[config.mk]
export PLATFORM = ihp-sg13g2
export DESIGN_NAME = mem_port_arbiter_flat
export DESIGN_NICKNAME = d
export VERILOG_FILES = /design/src/rtl/mem_port_arbiter_if.sv /design/src/rtl/mem_port_arbiter.sv /design/src/flat_wrapper.sv
export SDC_FILE = /design/constraint.sdc
export NUM_CORES = 1
export LEC_CHECK = 0
export BUFFER_PORTS_ARGS = -buffer_cell sg13g2_buf_2
export CAP_MARGIN = 10
export CORE_MARGIN = 20
export CORE_UTILIZATION = 27
export DETAILED_ROUTE_END_ITERATION = 16
export PLACE_DENSITY = 0.79
export SLEW_MARGIN = 0
export SYNTH_ARGS = -nofsm -noshare
export SYNTH_HDL_FRONTEND = slang
export SYNTH_SLANG_ARGS = --single-unit
[constraint.sdc]
create_clock -name clk -period 1.1 [get_ports clk]
set_clock_uncertainty 0.15 [all_clocks]
set_input_delay 0.055 -clock clk [delete_from_list [all_inputs] [get_ports clk]]
set_output_delay 0.055 -clock clk [all_outputs]
set_load 0.02 [all_outputs]
[src/rtl/mem_port_arbiter_if.sv]
// mem_port_arbiter_if
//   Bundles the fetch (i_*), load/store (d_*) and memory (m_*) signals of the
//   unified-memory arbiter.
//   Modports:
//     slave  - the arbiter: takes requests and m_rdata, drives grants,
//              responses and the memory command.
//     master - the environment: the core's fetch/LSU plus the memory model.
//   Parameters: WORD_SIZE (data/address width), MEM_SIZE (depth in words).
interface mem_port_arbiter_if #(
    parameter int WORD_SIZE = 32,
    parameter int MEM_SIZE  = 256
);
    localparam int AW = $clog2(MEM_SIZE);

    logic                 i_req;
    logic [WORD_SIZE-1:0] i_addr;
    logic                 i_gnt;
    logic                 i_rvalid;
    logic [WORD_SIZE-1:0] i_rdata;
    logic                 i_err;

    logic                 d_req;
    logic                 d_we;
    logic [3:0]           d_be;
    logic [WORD_SIZE-1:0] d_addr;
    logic [WORD_SIZE-1:0] d_wdata;
    logic                 d_gnt;
    logic                 d_rvalid;
    logic [WORD_SIZE-1:0] d_rdata;
    logic                 d_err;

    logic                 m_en;
    logic                 m_we;
    logic [3:0]           m_be;
    logic [AW-1:0]        m_addr;
    logic [WORD_SIZE-1:0] m_wdata;
    logic [WORD_SIZE-1:0] m_rdata;

    modport slave (
        input  i_req, i_addr,
        input  d_req, d_we, d_be, d_addr, d_wdata,
        input  m_rdata,
        output i_gnt, i_rvalid, i_rdata, i_err,
        output d_gnt, d_rvalid, d_rdata, d_err,
        output m_en, m_we, m_be, m_addr, m_wdata
    );

    modport master (
        output i_req, i_addr,
        output d_req, d_we, d_be, d_addr, d_wdata,
        output m_rdata,
        input  i_gnt, i_rvalid, i_rdata, i_err,
        input  d_gnt, d_rvalid, d_rdata, d_err,
        input  m_en, m_we, m_be, m_addr, m_wdata
    );
endinterface

[src/rtl/mem_port_arbiter.sv]
// mem_port_arbiter
//   Shares one single-port, word-organised memory between instruction fetch
//   (I) and load/store (D). Grants are combinational in the request cycle;
//   every grant (read, store or error) yields exactly one response the next
//   cycle on the granted side.
//   Ports:
//     clk   - clock, rising edge
//     rst_n - asynchronous active-low reset; also masks all grants while low
//     bus   - mem_port_arbiter_if.slave (i_*, d_*, m_* signal groups)
//   Arbitration:
//     default             - D over I, except that I wins once it has lost
//                           MAX_STALL consecutive cycles.
//     MEM_ARB_RR_EN       - round robin against last_owner on contention.
//   Errors (word >= MEM_SIZE, misaligned fetch, data with d_be == 0) are
//   still granted but never reach the memory.
module mem_port_arbiter #(
    parameter int WORD_SIZE = 32,
    parameter int MEM_SIZE  = 256,
    parameter int MAX_STALL = 4
) (
    input logic               clk,
    input logic               rst_n,
    mem_port_arbiter_if.slave bus
);
    localparam int AW = $clog2(MEM_SIZE);
    localparam int WW = WORD_SIZE - 2;
    localparam logic [WW-1:0] MEM_WORDS = WW'(MEM_SIZE);

    typedef enum logic [1:0] {
        SEL_NONE = 2'd0,
        SEL_I    = 2'd1,
        SEL_D    = 2'd2
    } sel_t;

    logic [WW-1:0] i_word;
    logic [WW-1:0] d_word;
    logic          i_bad;
    logic          d_bad;
    logic          pick_i_on_tie;
    logic          grant_i;
    logic          grant_d;

    logic                 m_en_c;
    logic                 m_we_c;
    logic [3:0]           m_be_c;
    logic [AW-1:0]        m_addr_c;
    logic [WORD_SIZE-1:0] m_wdata_c;

    sel_t rsp_sel;
    logic rsp_err;
    logic rsp_we;

    // Data byte offset is carried by d_be, not by the address.
    logic unused_d_addr_lo;
    assign unused_d_addr_lo = ^bus.d_addr[1:0];

    assign i_word = bus.i_addr[WORD_SIZE-1:2];
    assign d_word = bus.d_addr[WORD_SIZE-1:2];
    assign i_bad  = (i_word >= MEM_WORDS) || (bus.i_addr[1:0] != 2'b00);
    assign d_bad  = (d_word >= MEM_WORDS) || (bus.d_be == 4'b0000);

`ifdef MEM_ARB_RR_EN
    // last_owner: 0 = I, 1 = D. On a tie the side that did not win last goes.
    logic last_owner;

    assign pick_i_on_tie = last_owner;

    always_ff @(posedge clk or negedge rst_n) begin
        if (!rst_n) begin
            last_owner <= 1'b0;
        end else if (grant_i) begin
            last_owner <= 1'b0;
        end else if (grant_d) begin
            last_owner <= 1'b1;
        end
    end
`else
    // Consecutive cycles I has waited; at MAX_STALL it overrides D.
    localparam logic [3:0] STALL_LIMIT = 4'(MAX_STALL);
    logic [3:0] stall_cnt;

    assign pick_i_on_tie = (stall_cnt == STALL_LIMIT);

    always_ff @(posedge clk or negedge rst_n) begin
        if (!rst_n) begin
            stall_cnt <= 4'd0;
        end else if (bus.i_req && !grant_i) begin
            if (stall_cnt != STALL_LIMIT) begin
                stall_cnt <= stall_cnt + 4'd1;
            end
        end else begin
            stall_cnt <= 4'd0;
        end
    end
`endif

    // Gating with rst_n keeps every output at 0 for the whole reset window,
    // not just after the registers clear.
    always_comb begin
        grant_i = 1'b0;
        grant_d = 1'b0;
        if (rst_n) begin
            if (bus.i_req && bus.d_req) begin
                grant_i = pick_i_on_tie;
                grant_d = !pick_i_on_tie;
            end else begin
                grant_i = bus.i_req;
                grant_d = bus.d_req;
            end
        end
    end

    always_comb begin
        m_en_c    = 1'b0;
        m_we_c    = 1'b0;
        m_be_c    = 4'h0;
        m_addr_c  = '0;
        m_wdata_c = '0;
        if (grant_i && !i_bad) begin
            m_en_c   = 1'b1;
            m_be_c   = 4'hF;
            m_addr_c = i_word[AW-1:0];
        end else if (grant_d && !d_bad) begin
            m_en_c    = 1'b1;
            m_we_c    = bus.d_we;
            m_be_c    = bus.d_be;
            m_addr_c  = d_word[AW-1:0];
            m_wdata_c = bus.d_wdata;
        end
    end

    assign bus.i_gnt   = grant_i;
    assign bus.d_gnt   = grant_d;
    assign bus.m_en    = m_en_c;
    assign bus.m_we    = m_we_c;
    assign bus.m_be    = m_be_c;
    assign bus.m_addr  = m_addr_c;
    assign bus.m_wdata = m_wdata_c;

    always_ff @(posedge clk or negedge rst_n) begin
        if (!rst_n) begin
            rsp_sel <= SEL_NONE;
            rsp_err <= 1'b0;
            rsp_we  <= 1'b0;
        end else if (grant_i) begin
            rsp_sel <= SEL_I;
            rsp_err <= i_bad;
            rsp_we  <= 1'b0;
        end else if (grant_d) begin
            rsp_sel <= SEL_D;
            rsp_err <= d_bad;
            rsp_we  <= bus.d_we;
        end else begin
            rsp_sel <= SEL_NONE;
            rsp_err <= 1'b0;
            rsp_we  <= 1'b0;
        end
    end

    // m_rdata is only meaningful for a non-error read issued last cycle.
    assign bus.i_rvalid = (rsp_sel == SEL_I);
    assign bus.i_err    = (rsp_sel == SEL_I) && rsp_err;
    assign bus.i_rdata  = ((rsp_sel == SEL_I) && !rsp_err) ? bus.m_rdata : '0;
    assign bus.d_rvalid = (rsp_sel == SEL_D);
    assign bus.d_err    = (rsp_sel == SEL_D) && rsp_err;
    assign bus.d_rdata  = ((rsp_sel == SEL_D) && !rsp_err && !rsp_we) ? bus.m_rdata : '0;
endmodule

[src/flat_wrapper.sv]
// flat-port wrapper written by rule: the top's interface ports become plain ports
module mem_port_arbiter_flat 
#(
    parameter int WORD_SIZE = 32,
    parameter int MEM_SIZE  = 256,
    parameter int MAX_STALL = 4
)
  (clk, rst_n, bus_i_req, bus_i_addr, bus_d_req, bus_d_we, bus_d_be, bus_d_addr, bus_d_wdata, bus_m_rdata, bus_i_gnt, bus_i_rvalid, bus_i_rdata, bus_i_err, bus_d_gnt, bus_d_rvalid, bus_d_rdata, bus_d_err, bus_m_en, bus_m_we, bus_m_be, bus_m_addr, bus_m_wdata);
  mem_port_arbiter_if #(.WORD_SIZE(WORD_SIZE), .MEM_SIZE(MEM_SIZE)) bus_i ();
  input logic clk;
  input logic rst_n;
  input wire logic [$bits(bus_i.i_req)-1:0] bus_i_req;
  input wire logic [$bits(bus_i.i_addr)-1:0] bus_i_addr;
  input wire logic [$bits(bus_i.d_req)-1:0] bus_d_req;
  input wire logic [$bits(bus_i.d_we)-1:0] bus_d_we;
  input wire logic [$bits(bus_i.d_be)-1:0] bus_d_be;
  input wire logic [$bits(bus_i.d_addr)-1:0] bus_d_addr;
  input wire logic [$bits(bus_i.d_wdata)-1:0] bus_d_wdata;
  input wire logic [$bits(bus_i.m_rdata)-1:0] bus_m_rdata;
  output wire logic [$bits(bus_i.i_gnt)-1:0] bus_i_gnt;
  output wire logic [$bits(bus_i.i_rvalid)-1:0] bus_i_rvalid;
  output wire logic [$bits(bus_i.i_rdata)-1:0] bus_i_rdata;
  output wire logic [$bits(bus_i.i_err)-1:0] bus_i_err;
  output wire logic [$bits(bus_i.d_gnt)-1:0] bus_d_gnt;
  output wire logic [$bits(bus_i.d_rvalid)-1:0] bus_d_rvalid;
  output wire logic [$bits(bus_i.d_rdata)-1:0] bus_d_rdata;
  output wire logic [$bits(bus_i.d_err)-1:0] bus_d_err;
  output wire logic [$bits(bus_i.m_en)-1:0] bus_m_en;
  output wire logic [$bits(bus_i.m_we)-1:0] bus_m_we;
  output wire logic [$bits(bus_i.m_be)-1:0] bus_m_be;
  output wire logic [$bits(bus_i.m_addr)-1:0] bus_m_addr;
  output wire logic [$bits(bus_i.m_wdata)-1:0] bus_m_wdata;
  assign bus_i.i_req = bus_i_req;
  assign bus_i.i_addr = bus_i_addr;
  assign bus_i.d_req = bus_d_req;
  assign bus_i.d_we = bus_d_we;
  assign bus_i.d_be = bus_d_be;
  assign bus_i.d_addr = bus_d_addr;
  assign bus_i.d_wdata = bus_d_wdata;
  assign bus_i.m_rdata = bus_m_rdata;
  assign bus_i_gnt = bus_i.i_gnt;
  assign bus_i_rvalid = bus_i.i_rvalid;
  assign bus_i_rdata = bus_i.i_rdata;
  assign bus_i_err = bus_i.i_err;
  assign bus_d_gnt = bus_i.d_gnt;
  assign bus_d_rvalid = bus_i.d_rvalid;
  assign bus_d_rdata = bus_i.d_rdata;
  assign bus_d_err = bus_i.d_err;
  assign bus_m_en = bus_i.m_en;
  assign bus_m_we = bus_i.m_we;
  assign bus_m_be = bus_i.m_be;
  assign bus_m_addr = bus_i.m_addr;
  assign bus_m_wdata = bus_i.m_wdata;
  mem_port_arbiter #(.WORD_SIZE(WORD_SIZE), .MEM_SIZE(MEM_SIZE), .MAX_STALL(MAX_STALL)) u_core (.clk(clk), .rst_n(rst_n), .bus(bus_i));
endmodule
# Word-level counts from Yosys, hierarchy flattened
# Index checks and enable logic that the tools add are counted.
totals:
  regBits: 8
  in_bits: 137
  output_inout_bits: 116
  wordCells: 55
classes:
  n_addsub: 1
  order_cmp: 2
  n_eq_ne: 5
  mux: 24
  n_reduce_logical: 19
op_table:
  columns: ["op", "n"]
  rows:
  - ["$mux W32", 4]
  - ["$ge A30 B9 Y1 const B", 2]
  - ["$mux W4", 4]
  - ["$mux W8", 2]
  - ["$mux W1", 12]
  - ["$logic_and A1 B1 Y1", 9]
  - ["$logic_not A1 Y1", 6]
  - ["$add A4 B1 Y4 const B", 1]
  - ["$eq A4 B3 Y1 const B", 1]
  - ["$logic_not A4 Y1", 1]
  - ["$mux W2", 2]
  - ["$ne A4 B3 Y1 const B", 1]
  - ["$eq A2 B1 Y1 const B", 1]
  - ["$eq A2 B2 Y1 const B", 1]
  - ["$logic_or A1 B1 Y1", 2]
  - ["$ne A2 B2 Y1 const B", 1]
  - ["$reduce_bool A2 Y1", 1]

# Logic depth before layout (Yosys ltp)
# Gate-level depths: netlist of the first run.
depth:
  ltp_word: 7
  mapped_depth: 7
  depth_no_buf: 5

# Worst setup path after synthesis of the first run
# No wires, ideal clock.
synth_timing:
  kind: "register -> output"
  start: "register u_core.stall_cnt[0]"
  end: "output bus_m_addr[0]"
  arrival_ps: 1024
  t_required_ps: 895
  setup_slack_ps: -129
  path_stages_with_launch: 6
  path_buffers: 1
  path_cell_list: "dfrbpq_1 > nor4_1 > a21oi_2 > buf_1 > nand3_1 > nand2_1"
synth_via:
  elab_chain_len: 7
  word_cells_on_any_way: 10
  classes_between: "eq/ne: 1; mux: 6; reduce/logical: 3"
synth_lines:
  columns: ["element", "line_no", "text"]
  rows:
  - ["start: declaration", "mem_port_arbiter.sv:80", "logic [3:0] stall_cnt;"]
  - ["start signal: assignment", "mem_port_arbiter.sv:89", "stall_cnt <= stall_cnt + 4'd1;"]
  - ["$eq A4 B3 Y1", "mem_port_arbiter.sv:82", "assign pick_i_on_tie = (stall_cnt == STALL_LIMIT);"]
  - ["$logic_not A1 Y1", "mem_port_arbiter.sv:105", "grant_d = !pick_i_on_tie;"]
  - ["$mux W1", "mem_port_arbiter.sv:103", "if (bus.i_req && bus.d_req) begin"]
  - ["$mux W1", "mem_port_arbiter.sv:102", "if (rst_n) begin"]
  - ["net bus_d_gnt", "flat_wrapper.sv:24", "output wire logic [$bits(bus_i.d_gnt)-1:0] bus_d_gnt;"]
  - ["$logic_and A1 B1 Y1", "mem_port_arbiter.sv:123", "end else if (grant_d && !d_bad) begin"]
  - ["$mux W8", "mem_port_arbiter.sv:123", null]
  - ["$mux W8", "mem_port_arbiter.sv:119", "if (grant_i && !i_bad) begin"]
  - ["end: declaration", "flat_wrapper.sv:31", "output wire logic [$bits(bus_i.m_addr)-1:0] bus_m_addr;"]
# The timed path passes the listed nets, and every way through them passes these cells.

# Final worst setup path of the first run
layout_timing:
  start: "register u_core.stall_cnt[2]"
  end: "output bus_m_addr[5]"
layout_via:
  elab_chain_len: 7
  word_cells_on_any_way: 10
  classes_between: "eq/ne: 1; mux: 6; reduce/logical: 3"
layout_lines:
  columns: ["element", "line_no"]
  rows:
  - ["$eq A4 B3 Y1 (*)", "mem_port_arbiter.sv:82"]
  - ["$logic_not A1 Y1", "mem_port_arbiter.sv:105"]
  - ["$mux W1", "mem_port_arbiter.sv:103"]
  - ["$mux W1", "mem_port_arbiter.sv:102"]
  - ["$logic_and A1 B1 Y1", "mem_port_arbiter.sv:123"]
  - ["$mux W8", "mem_port_arbiter.sv:123"]
  - ["$mux W8 (*)", "mem_port_arbiter.sv:119"]
# Mark *: on every way between the ends. The rest lies on a longest branch, timed or not.

==> run metrics, run 1 <==
status=finished with violations; clock power share=around 14%; CTS HTree Levels=1; total Metal3 wirelength after detailed routing=8560 um; Final Hold Vio Count=0; endpoints failing setup=around 120; Metal2 wire length=between 9000 and 10000 um; final worst slack=-0.303 ns; synthesized area per cell=11.0 um2; Worst Hold Margin=about 0.057 ns; Cell Int Power=around 0.87 mW; antenna violations before repair=0; distinct cell type count after synthesis=22; Seq pwr share=about a third; Nets=649; Min-Delay Path Class=input port to async pin; DRC Markers=0; post-synthesis cell type with the largest combined area=and2_1; number of violations of the max-capacitance limit=0; max-slew violation total from the final report=0; floorplan die area=approximately 0.017 mm2; root buffer cell=buf_4; critical path fanouts, max=8; setup TNS=-19.53 ns; clock period minus final worst setup slack=around 1.4 ns; HPWL after detailed placement=approximately 12000 um; total nets after synthesis=around 340; DRT Pass-1 Iters=4; number of buffers created by CTS=3; combinational fraction of design power=between 50% and 60%; arrival time of data at the critical path endpoint=1.20 ns; leak pwr=roughly 200 nW; violations in the final reports=negative setup slack; Worst Setup End Kind=primary output; setup repair after global routing missed its margin=yes; clk slew on worst S/H paths=around 0.040 ns; I/O pin cnt=about 250; Synth area leaders=and2_1 (41%), dfrbpq_1 (17%), nand3_1 (8.4%); total vias in the final route=2807; routability congestion estimate=0.659; die extent in x=approximately 130 um; number of max-fanout violations in the final report=0; number of nets still failing antenna checks after routing=0; Filler Cell Count=199; count of inserted antenna diode cells=0; Layout area overhead=215%; YS warnings=1; wire length of the first global-routing pass=between 20000 and 25000 um; Switch Pwr=roughly 0.32 mW; routed length on Metal4=approximately 1100 um; CTS tree=built; clock insertion delay at the later pin of the skew report=around 0.16 ns; global router's overall resource usage=12.4%; core area=a little under 0.008 mm2; required time of the critical path=between 0.8 and 0.9 ns; maximum operating frequency=713 MHz; via count of the first global-routing pass=~2700; vias per cell=between 5 and 6; overall die height=between 100 and 150 um; top cell type's share of synthesized area=41.0%; total global routing overflow=0; register area share after synthesis=around 17%; element type at the critical path start=flip-flop; Max-slew headroom=approximately nine tenths; Placement Rows=23; placed standard-cell area=0.00487 mm2; number of clock sinks=8; largest net degree at the start of global routing=9; fraction of power spent switching nets=a little over a quarter; maximum clock insertion buffer count=2; Max rail drop VDD=2810 uV; ratio of total power to cell area=about 170 mW/mm2; design area=roughly 0.007 mm2; Worst Tran Pin Value=between 0.2 and 0.25 ns; post-route clock period utilization=128%; Seq cells post-synth=8; Buffers on Ports=between 200 and 300; DR iter-0 viols=255; starting density of the core=roughly 28%; critical path type=flip-flop to primary output; TAP cells=0; total power after layout=roughly 1.2 mW; post-route core utilization=89.6%; fraction of layout instances using a drive strength above 1=69.8%; DRT Wirelength=just under 20000 um; routed wire length per instance=38.0 um; number of instances in the synthesized netlist=roughly 210; cell area after technology mapping=0.00226 mm2
## state kept, by name, indices dropped and copies added, names as in the netlist
name and count:
u_core.rsp_err 1, u_core.rsp_sel 2, u_core.rsp_we 1, u_core.stall_cnt 4
## metal layers
layer,track usage (%),part of all wire [%],up-vias
Metal5,0,0,-
Metal2,30.8,50,1376
Metal3,19.9,44,145
Metal4,0.163,5.8,0
Metal1,-,-,1286
## critical path, stage by stage, from the launching register on
cell and delay (ns):
dfrbpq_2 0.20, inv_2 0.04, buf_1 0.08, or4_1 0.19, a21oi_2 0.09, buf_8 0.10
buf_16 0.07, nand3_1 0.09, nand2_1 0.06, buf_2 0.11
## layout make-up
type	instances	area, um2	area share, %
inverter	4	23.6	0.332
sequential	8	396	5.57
multi-input combinational	179	1810	25.4
timing repair buffer	316	4830	68.1
clock buffer	3	43.5	0.613
## power by group through the flow
| stage | registers, mW | logic [mW] | clock network (mW) |
|---|---|---|---|
| finish | 0.419 | 0.603 | 0.173 |
| global route | 0.420 | 0.625 | 0.184 |
| CTS | 0.417 | 0.478 | 0.162 |
| detailed placement | 0.420 | 0.377 | 0 |
| global placement | 0.419 | 0.372 | 0 |
| floorplan | 0.420 | 0.114 | 0 |
## cells by family after synthesis
family,synth area share [%]
compound gates,2.41
xor+xnor,1.93
buf+inv,8.28
flops,17.4
simple gates,70.0
## path summary, 6_finish.rpt
check / startpoint / endpoint / slack [ns] / cells after the start
min in group clk: bus_d_req / u_core.stall_cnt[1]$_DFFE_PN0P_ / 0.08 / 5
max in group asynchronous: rst_n / u_core.stall_cnt[1]$_DFFE_PN0P_ / 0.47 / 3
max: u_core.stall_cnt[2]$_DFFE_PN0P_ / bus_m_addr[5] / -0.30 / 9
min reg2reg: u_core.stall_cnt[3]$_DFFE_PN0P_ / u_core.stall_cnt[3]$_DFFE_PN0P_ / 0.33 / 3
max reg2reg: u_core.stall_cnt[2]$_DFFE_PN0P_ / u_core.rsp_err$_DFF_PN0_ / -0.14 / 9
min: rst_n / u_core.stall_cnt[2]$_DFFE_PN0P_ / 0.06 / 2
## Yosys cell counts (all sizes together)
master and n:
xor2 1, inv 4, nor2b 4, o21ai 2
and2 102, nor3 1, nand4 2, nand2 19
a21oi 2, nor4 14, dfrbpq 8, or4 1
nand2b 1, nor2 6, buf 15, nand3 21
a21o 1, xnor2 2
## stage by stage
step	std cells	worst slack (ns)
after floorplan	206	-0.0127
after global placement	487	-0.152
after detailed placement	487	-0.180
after CTS	504	-0.257
after global routing	510	-0.368
final	510	-0.303
## cell usage in the layout (no fill, tap or decap)
master	Yosys	routed
nand2b_1	1	1
nand2_2	0	1
xnor2_1	2	2
and2_2	0	53
nor2b_2	0	3
inv_1	4	3
and2_1	102	49
buf_1	11	27
nor4_2	3	4
buf_16	0	8
or4_1	1	1
nor2_1	6	6
dfrbpq_2	0	2
xor2_1	1	1
o21ai_1	2	2
nand4_1	2	2
buf_2	0	160
buf_8	3	117
a21oi_2	1	2
dlygate4sd3_1	0	3
nor3_2	1	1
nand3_1	21	21
nor4_1	11	10
inv_2	0	1
a21o_1	1	1
nor2b_1	4	1
dfrbpq_1	8	6
nand2_1	19	18
buf_4	1	4
## repair_timing
item                                    4_1_cts  5_1_grt
hold buffers                                  3        0
setup buffers                                11       12
endpoints found under the hold margin         5        0
endpoints found under the setup margin      110      114
pin swaps                                    65       41
gates resized for setup                     113       86
Note: power is estimated with default switching activity, not from simulation.
==> inputs of run 2 (changes only) <==
- CORE_ASPECT_RATIO: not set -> 0.6
- TNS_END_PERCENT: not set -> 5
==> run 2 against run 1 <==
Compared with the run above:
- the run still ends with negative setup slack unresolved
- final cell count shrank 2.5%
- total power shrank 14%
- count of clock-buffer cells in the layout is the same
- via count shrank 12%
- first-iteration DRC count shrank 59%
- critical path type unchanged
==> run metrics, run 2 (same netlist as run 1, synthesis figures left out) <==
status=finished with violations; violations in the final reports=negative setup slack; reg2reg path depth=7; ratio of total power to cell area=between 150 and 200 mW/mm2; design area=0.00579 mm2; register ranked first by flip-flop count=u_core.stall_cnt; most used cells in the layout excluding fill and tap cells=buf_2 (222), and2_1 (94), buf_8 (51), nand3_1 (21), buf_1 (18); Min-Delay Path Class=input port to flip-flop; leak pwr=218 nW; root buffer cell=buf_4; number of violations of the max-capacitance limit=0; total power after layout=approximately 1.0 mW; number of max-fanout violations in the final report=0; critical path type=flip-flop to primary output; biggest regs=u_core.stall_cnt x4, u_core.rsp_sel x2; arrival time of data at the critical path endpoint=about 1.1 ns; DR iter-0 viols=between 100 and 150; post-route clock period utilization=118%; TAP cells=0; clock period minus final worst setup slack=approximately 1.3 ns; commonest non-fill, non-tap cell in the layout=buf_2; routability congestion estimate=between 0.6 and 0.7; cell total after placement=about 490; DRT Wirelength=around 15000 um; required time of the critical path=roughly 0.89 ns; placed standard-cell area=roughly 0.0048 mm2; DRT Pass-1 Iters=4; Worst Hold Margin=approximately 0.00065 ns; Nets=around 640; antenna violations before repair=0; CTS HTree Levels=1; Max rail drop VDD=between 2000 and 2500 uV; total global routing overflow=0; total vias in the final route=approximately 2500; overall die height=111 um; Final Hold Vio Count=0; starting density of the core=28.2%; DRC Markers=0; Worst Tran Pin Value=around 0.22 ns; Worst Setup End Kind=primary output; flip-flop count of the largest register after layout=4; number of buffers created by CTS=3; element type at the critical path start=flip-flop; max-slew violation total from the final report=0; I/O pin cnt=between 200 and 300; wire length of the first global-routing pass=around 20000 um; worst slack at placement=-0.195 ns; Cells on Worst Hold Path=4; maximum clock insertion buffer count=2; setup repair after global routing missed its margin=yes; final worst slack=-0.196 ns; number of nets still failing antenna checks after routing=0; fraction of layout instances using a drive strength above 1=roughly 63%; global router's overall resource usage=10.6%; core area=0.00800 mm2; non-filler instance count after layout=between 400 and 500; number of clock sinks=8; clock insertion delay at the later pin of the skew report=~0.16 ns; Max-slew headroom=around nine tenths; vias per cell=between 4 and 5; largest net degree at the start of global routing=9; die extent in x=around 160 um; Placement Rows=18; HPWL after detailed placement=between 10000 and 15000 um; floorplan die area=~0.018 mm2; CTS tree=built; clk slew on worst S/H paths=approximately 0.03 ns; critical path fanouts, max=8; via count of the first global-routing pass=2535; Layout area overhead=157%; maximum operating frequency=slightly below 800 MHz; endpoints failing setup=111; count of inserted antenna diode cells=0; routed wire length per instance=about 31 um; Buffers on Ports=250
==> run 2: changes by cell type in the layout (fill, tap and decap cells not counted), moves of 4 or more <==
cell,delta
dfrbpq_2,+4
and2_1,+45
buf_8,-66
and2_2,-45
dfrbpq_1,-4
buf_16,-6
buf_2,+62
buf_4,+5
buf_1,-9
==> run 2: worst max-delay path, stage by stage, from the launching register on <==
cell and delay, ns:
dfrbpq_2 0.20, nor4_2 0.17, a21oi_2 0.10, and2_2 0.12, buf_8 0.10, buf_16 0.08, and2_1 0.09, buf_8 0.09
==> run 2: routing by layer <==
metal   up-vias  GRT usage, %  wire length, um
Metal1     1254             -                -
Metal2     1139          22.7             6930
Metal3       65          19.8             8070
Metal4        0         0.156              231
Metal5        -             0                0
==> run 2: what timing repair did <==
| item | CTS | global route |
|---|---|---|
| setup endpoints to repair | 112 | 114 |
| hold endpoints to repair | 5 | 0 |
| gates cloned | 0 | 0 |
| pin swaps | 34 | 11 |
| resized for setup | 62 | 34 |
| setup buffers | 3 | 2 |
| hold buffers | 4 | 0 |
==> run 2: area by class of cell <==
| cell class | count | area (um2) |
|---|---|---|
| Timing Repair Buffer | 303 | 3590 |
| Fill cell | 363 | 2210 |
| Multi-Input combinational cell | 179 | 1730 |
| Sequential cell | 8 | 403 |
| Clock buffer | 3 | 43.5 |
| Inverter | 4 | 23.6 |
==> run 2: stage by stage <==
stage	setup TNS (ns)	util, %
global placement	-5.51	59.8
detailed placement	-7.11	59.8
global route	-17.87	72.4
CTS	-11.36	68.9
finish	-11.08	72.4
floorplan	-1.68	-
==> run 2: report_power, final <==
group	internal, mW	switching [mW]	total (mW)
clock network	0.0995	0.0591	0.159
logic	0.252	0.191	0.443
registers	0.413	0.00755	0.421
==> run 2: final timing paths <==
kind                            slack (ns)                         endpoint                             from
max in group asynchronous             0.59          u_core.rsp_we$_DFF_PN0_                            rst_n
worst max-delay path                 -0.20                  bus_m_wdata[26]  u_core.stall_cnt[0]$_DFFE_PN0P_
min in group asynchronous             0.18  u_core.stall_cnt[1]$_DFFE_PN0P_                            rst_n
worst max register to register       -0.05         u_core.rsp_err$_DFF_PN0_  u_core.stall_cnt[2]$_DFFE_PN0P_
worst min register to register        0.26  u_core.stall_cnt[0]$_DFFE_PN0P_  u_core.stall_cnt[0]$_DFFE_PN0P_
worst min-delay path                0.0007  u_core.stall_cnt[1]$_DFFE_PN0P_                            rst_n
==> inputs of run 3 (changes only) <==
- PLACE_DENSITY: 0.79 -> 0.89
- SLEW_MARGIN: 0 -> 20
==> run 3 against run 2 <==
Compared with the run above:
- the run still ends with negative setup slack unresolved
- sequential share of layout area grew 0.22 points
- count of clock-buffer cells in the layout is the same
- design area shrank 4.0%
- critical path depth is the same
- largest cell class unchanged
==> run metrics, run 3 (same netlist as run 1, synthesis figures left out) <==
post-route core utilization=between 60% and 70%; register ranked first by flip-flop count=u_core.stall_cnt; CTS tree=built; DR iter-0 viols=between 100 and 150; maximum clock insertion buffer count=2; design area=~0.0056 mm2; Worst Setup End Kind=primary output; HPWL after detailed placement=12000 um; flip-flop count of the largest register after layout=4; critical path fanouts, max=8; commonest non-fill, non-tap cell in the layout=buf_2; antenna violations before repair=0; clock period minus final worst setup slack=approximately 1.3 ns; worst-case hold path end point=u_core.rsp_sel[0]$_DFF_PN0_; total global routing overflow=0; arrival time of data at the critical path endpoint=1.12 ns; largest stage delay on the critical path=between 0.15 and 0.2 ns; global router's overall resource usage=between 10 and 15%; cell repeated most along the worst path=buf_8; vias per cell=roughly 4.9; fraction of layout instances using a drive strength above 1=62.1%; Max-slew headroom=between 90% and 100%; root buffer cell=buf_4; reg2reg path depth=6; die extent in x=158 um; leak pwr=between 200 and 250 nW; ratio of total power to cell area=183 mW/mm2; starting density of the core=28.2%; via count of the first global-routing pass=roughly 2400; number of buffers created by CTS=3; Layout area overhead=146%; Final Hold Vio Count=0; max-slew violation total from the final report=0; Filler Cell Count=397; clock insertion delay at the later pin of the skew report=between 0.15 and 0.2 ns; placed standard-cell area=about 0.0048 mm2; count of inserted antenna diode cells=0; maximum operating frequency=756 MHz; violations in the final reports=negative setup slack; routability congestion estimate=around 0.65; floorplan die area=0.0175 mm2; total vias in the final route=2391; number of clock sinks=8; ordered list of cells on the worst path=nor4_2, a21oi_2, and2_2, buf_8, buf_16, and2_1, buf_8; Nets=630; cell type group with the largest total delay on the critical path=simple AND/OR/NAND/NOR gates; Min-Delay Path Class=input port to flip-flop; final worst slack=-0.222 ns; DRC Markers=0; Placement Rows=18; most used cells in the layout excluding fill and tap cells=buf_2 (229), and2_1 (94), buf_8 (42), nand3_1 (21), nand2_1 (18); core area=roughly 0.008 mm2; endpoints failing setup=107; wire length of the first global-routing pass=roughly 20000 um; overall die height=around 110 um; buffering stage count on the worst path with inverters included=3; number of max-fanout violations in the final report=0; standard cell with the maximum stage delay on the critical path=dfrbpq_2; largest net degree at the start of global routing=9; element type at the critical path start=flip-flop; clk slew on worst S/H paths=approximately 0.030 ns; number of nets still failing antenna checks after routing=0; setup repair after global routing missed its margin=yes; Buffers on Ports=250; number of violations of the max-capacitance limit=0; R2R Setup Slk=approximately 0.020 ns; endpoint of the worst register-to-register path=u_core.rsp_err$_DFF_PN0_; Max rail drop VDD=4810 uV; worst flop-to-flop path startpoint=u_core.stall_cnt[0]$_DFFE_PN0P_; post-route clock period utilization=120%; I/O pin cnt=between 200 and 300; routed wire length per instance=~30 um; CTS HTree Levels=1; DRT Pass-1 Iters=4; status=finished with violations; Cells on Worst Hold Path=4; biggest regs=u_core.stall_cnt x4, u_core.rsp_sel x2; required time of the critical path=slightly below 0.9 ns; critical path type=flip-flop to primary output; hold_sp=bus_i_req; DRT Wirelength=between 10000 and 15000 um; TAP cells=0; Worst Tran Pin Value=0.209 ns
-- run 3: report_power, final --
group / switching, mW / internal, mW / total, mW
Sequential: 0.00682 / 0.412 / 0.419
Clock: 0.0601 / 0.0995 / 0.160
Combinational: 0.190 / 0.252 / 0.442
Total: 0.257 / 0.764 / 1.02
-- run 3: per-layer routing --
layer	wire length, um	up-vias	global-route usage [%]
Metal2	6990	1096	23.8
Metal5	0	-	0
Metal1	-	1242	-
Metal4	286	0	0
Metal3	7490	53	17.8
-- run 3: through the flow --
step	power, mW	std cells	TNS, ns	setup slack (ns)	hold WS, ns
floorplan	0.534	206	-1.68	-0.0326	-0.00577
global placement	0.787	480	-5.93	-0.169	0.0872
detailed placement	0.794	480	-7.81	-0.221	0.0947
CTS	0.990	490	-11.96	-0.230	0.0200
global route	1.06	491	-19.35	-0.288	0.0529
finish	1.02	491	-12.12	-0.222	0.0434
-- run 3: layout make-up --
| class | instances | area [um2] | area share, % |
|---|---|---|---|
| clock buffer | 3 | 43.5 | 0.783 |
| inverter | 4 | 23.6 | 0.424 |
| multi-input combinational | 179 | 1730 | 31.1 |
| sequential | 8 | 399 | 7.18 |
| timing repair buffer | 297 | 3370 | 60.6 |
-- run 3: worst reg2reg max path, stage by stage (launching register included) --
cell and delay [ns]:
dfrbpq_2 0.19, nor4_2 0.19, a21oi_2 0.10, buf_2 0.12, buf_2 0.10, nand2b_1 0.04
o21ai_1 0.06
-- run 3: what timing repair did --
action                                  in CTS  in global routing
endpoints found under the setup margin     108                113
resized for setup                           47                 27
setup buffers                                3                  1
hold endpoints to repair                     5                  0
hold buffers                                 4                  0
pin swaps                                   20                 12
-- run 3: worst max-delay path by stage --
stage / depth (start not counted) / end / startpoint / slack [ns]
after detailed placement: 9 / bus_m_wdata[28] / bus_d_addr[22] / -0.22
final: 7 / bus_m_wdata[30] / u_core.stall_cnt[0]$_DFFE_PN0P_ / -0.22
after floorplan: 7 / bus_m_wdata[10] / bus_d_addr[22] / -0.03
after global placement: 9 / bus_m_wdata[30] / bus_d_addr[30] / -0.17
after global routing: 7 / bus_m_wdata[30] / u_core.stall_cnt[0]$_DFFE_PN0P_ / -0.29
after CTS: 7 / bus_m_wdata[28] / u_core.stall_cnt[0]$_DFFE_PN0P_ / -0.23
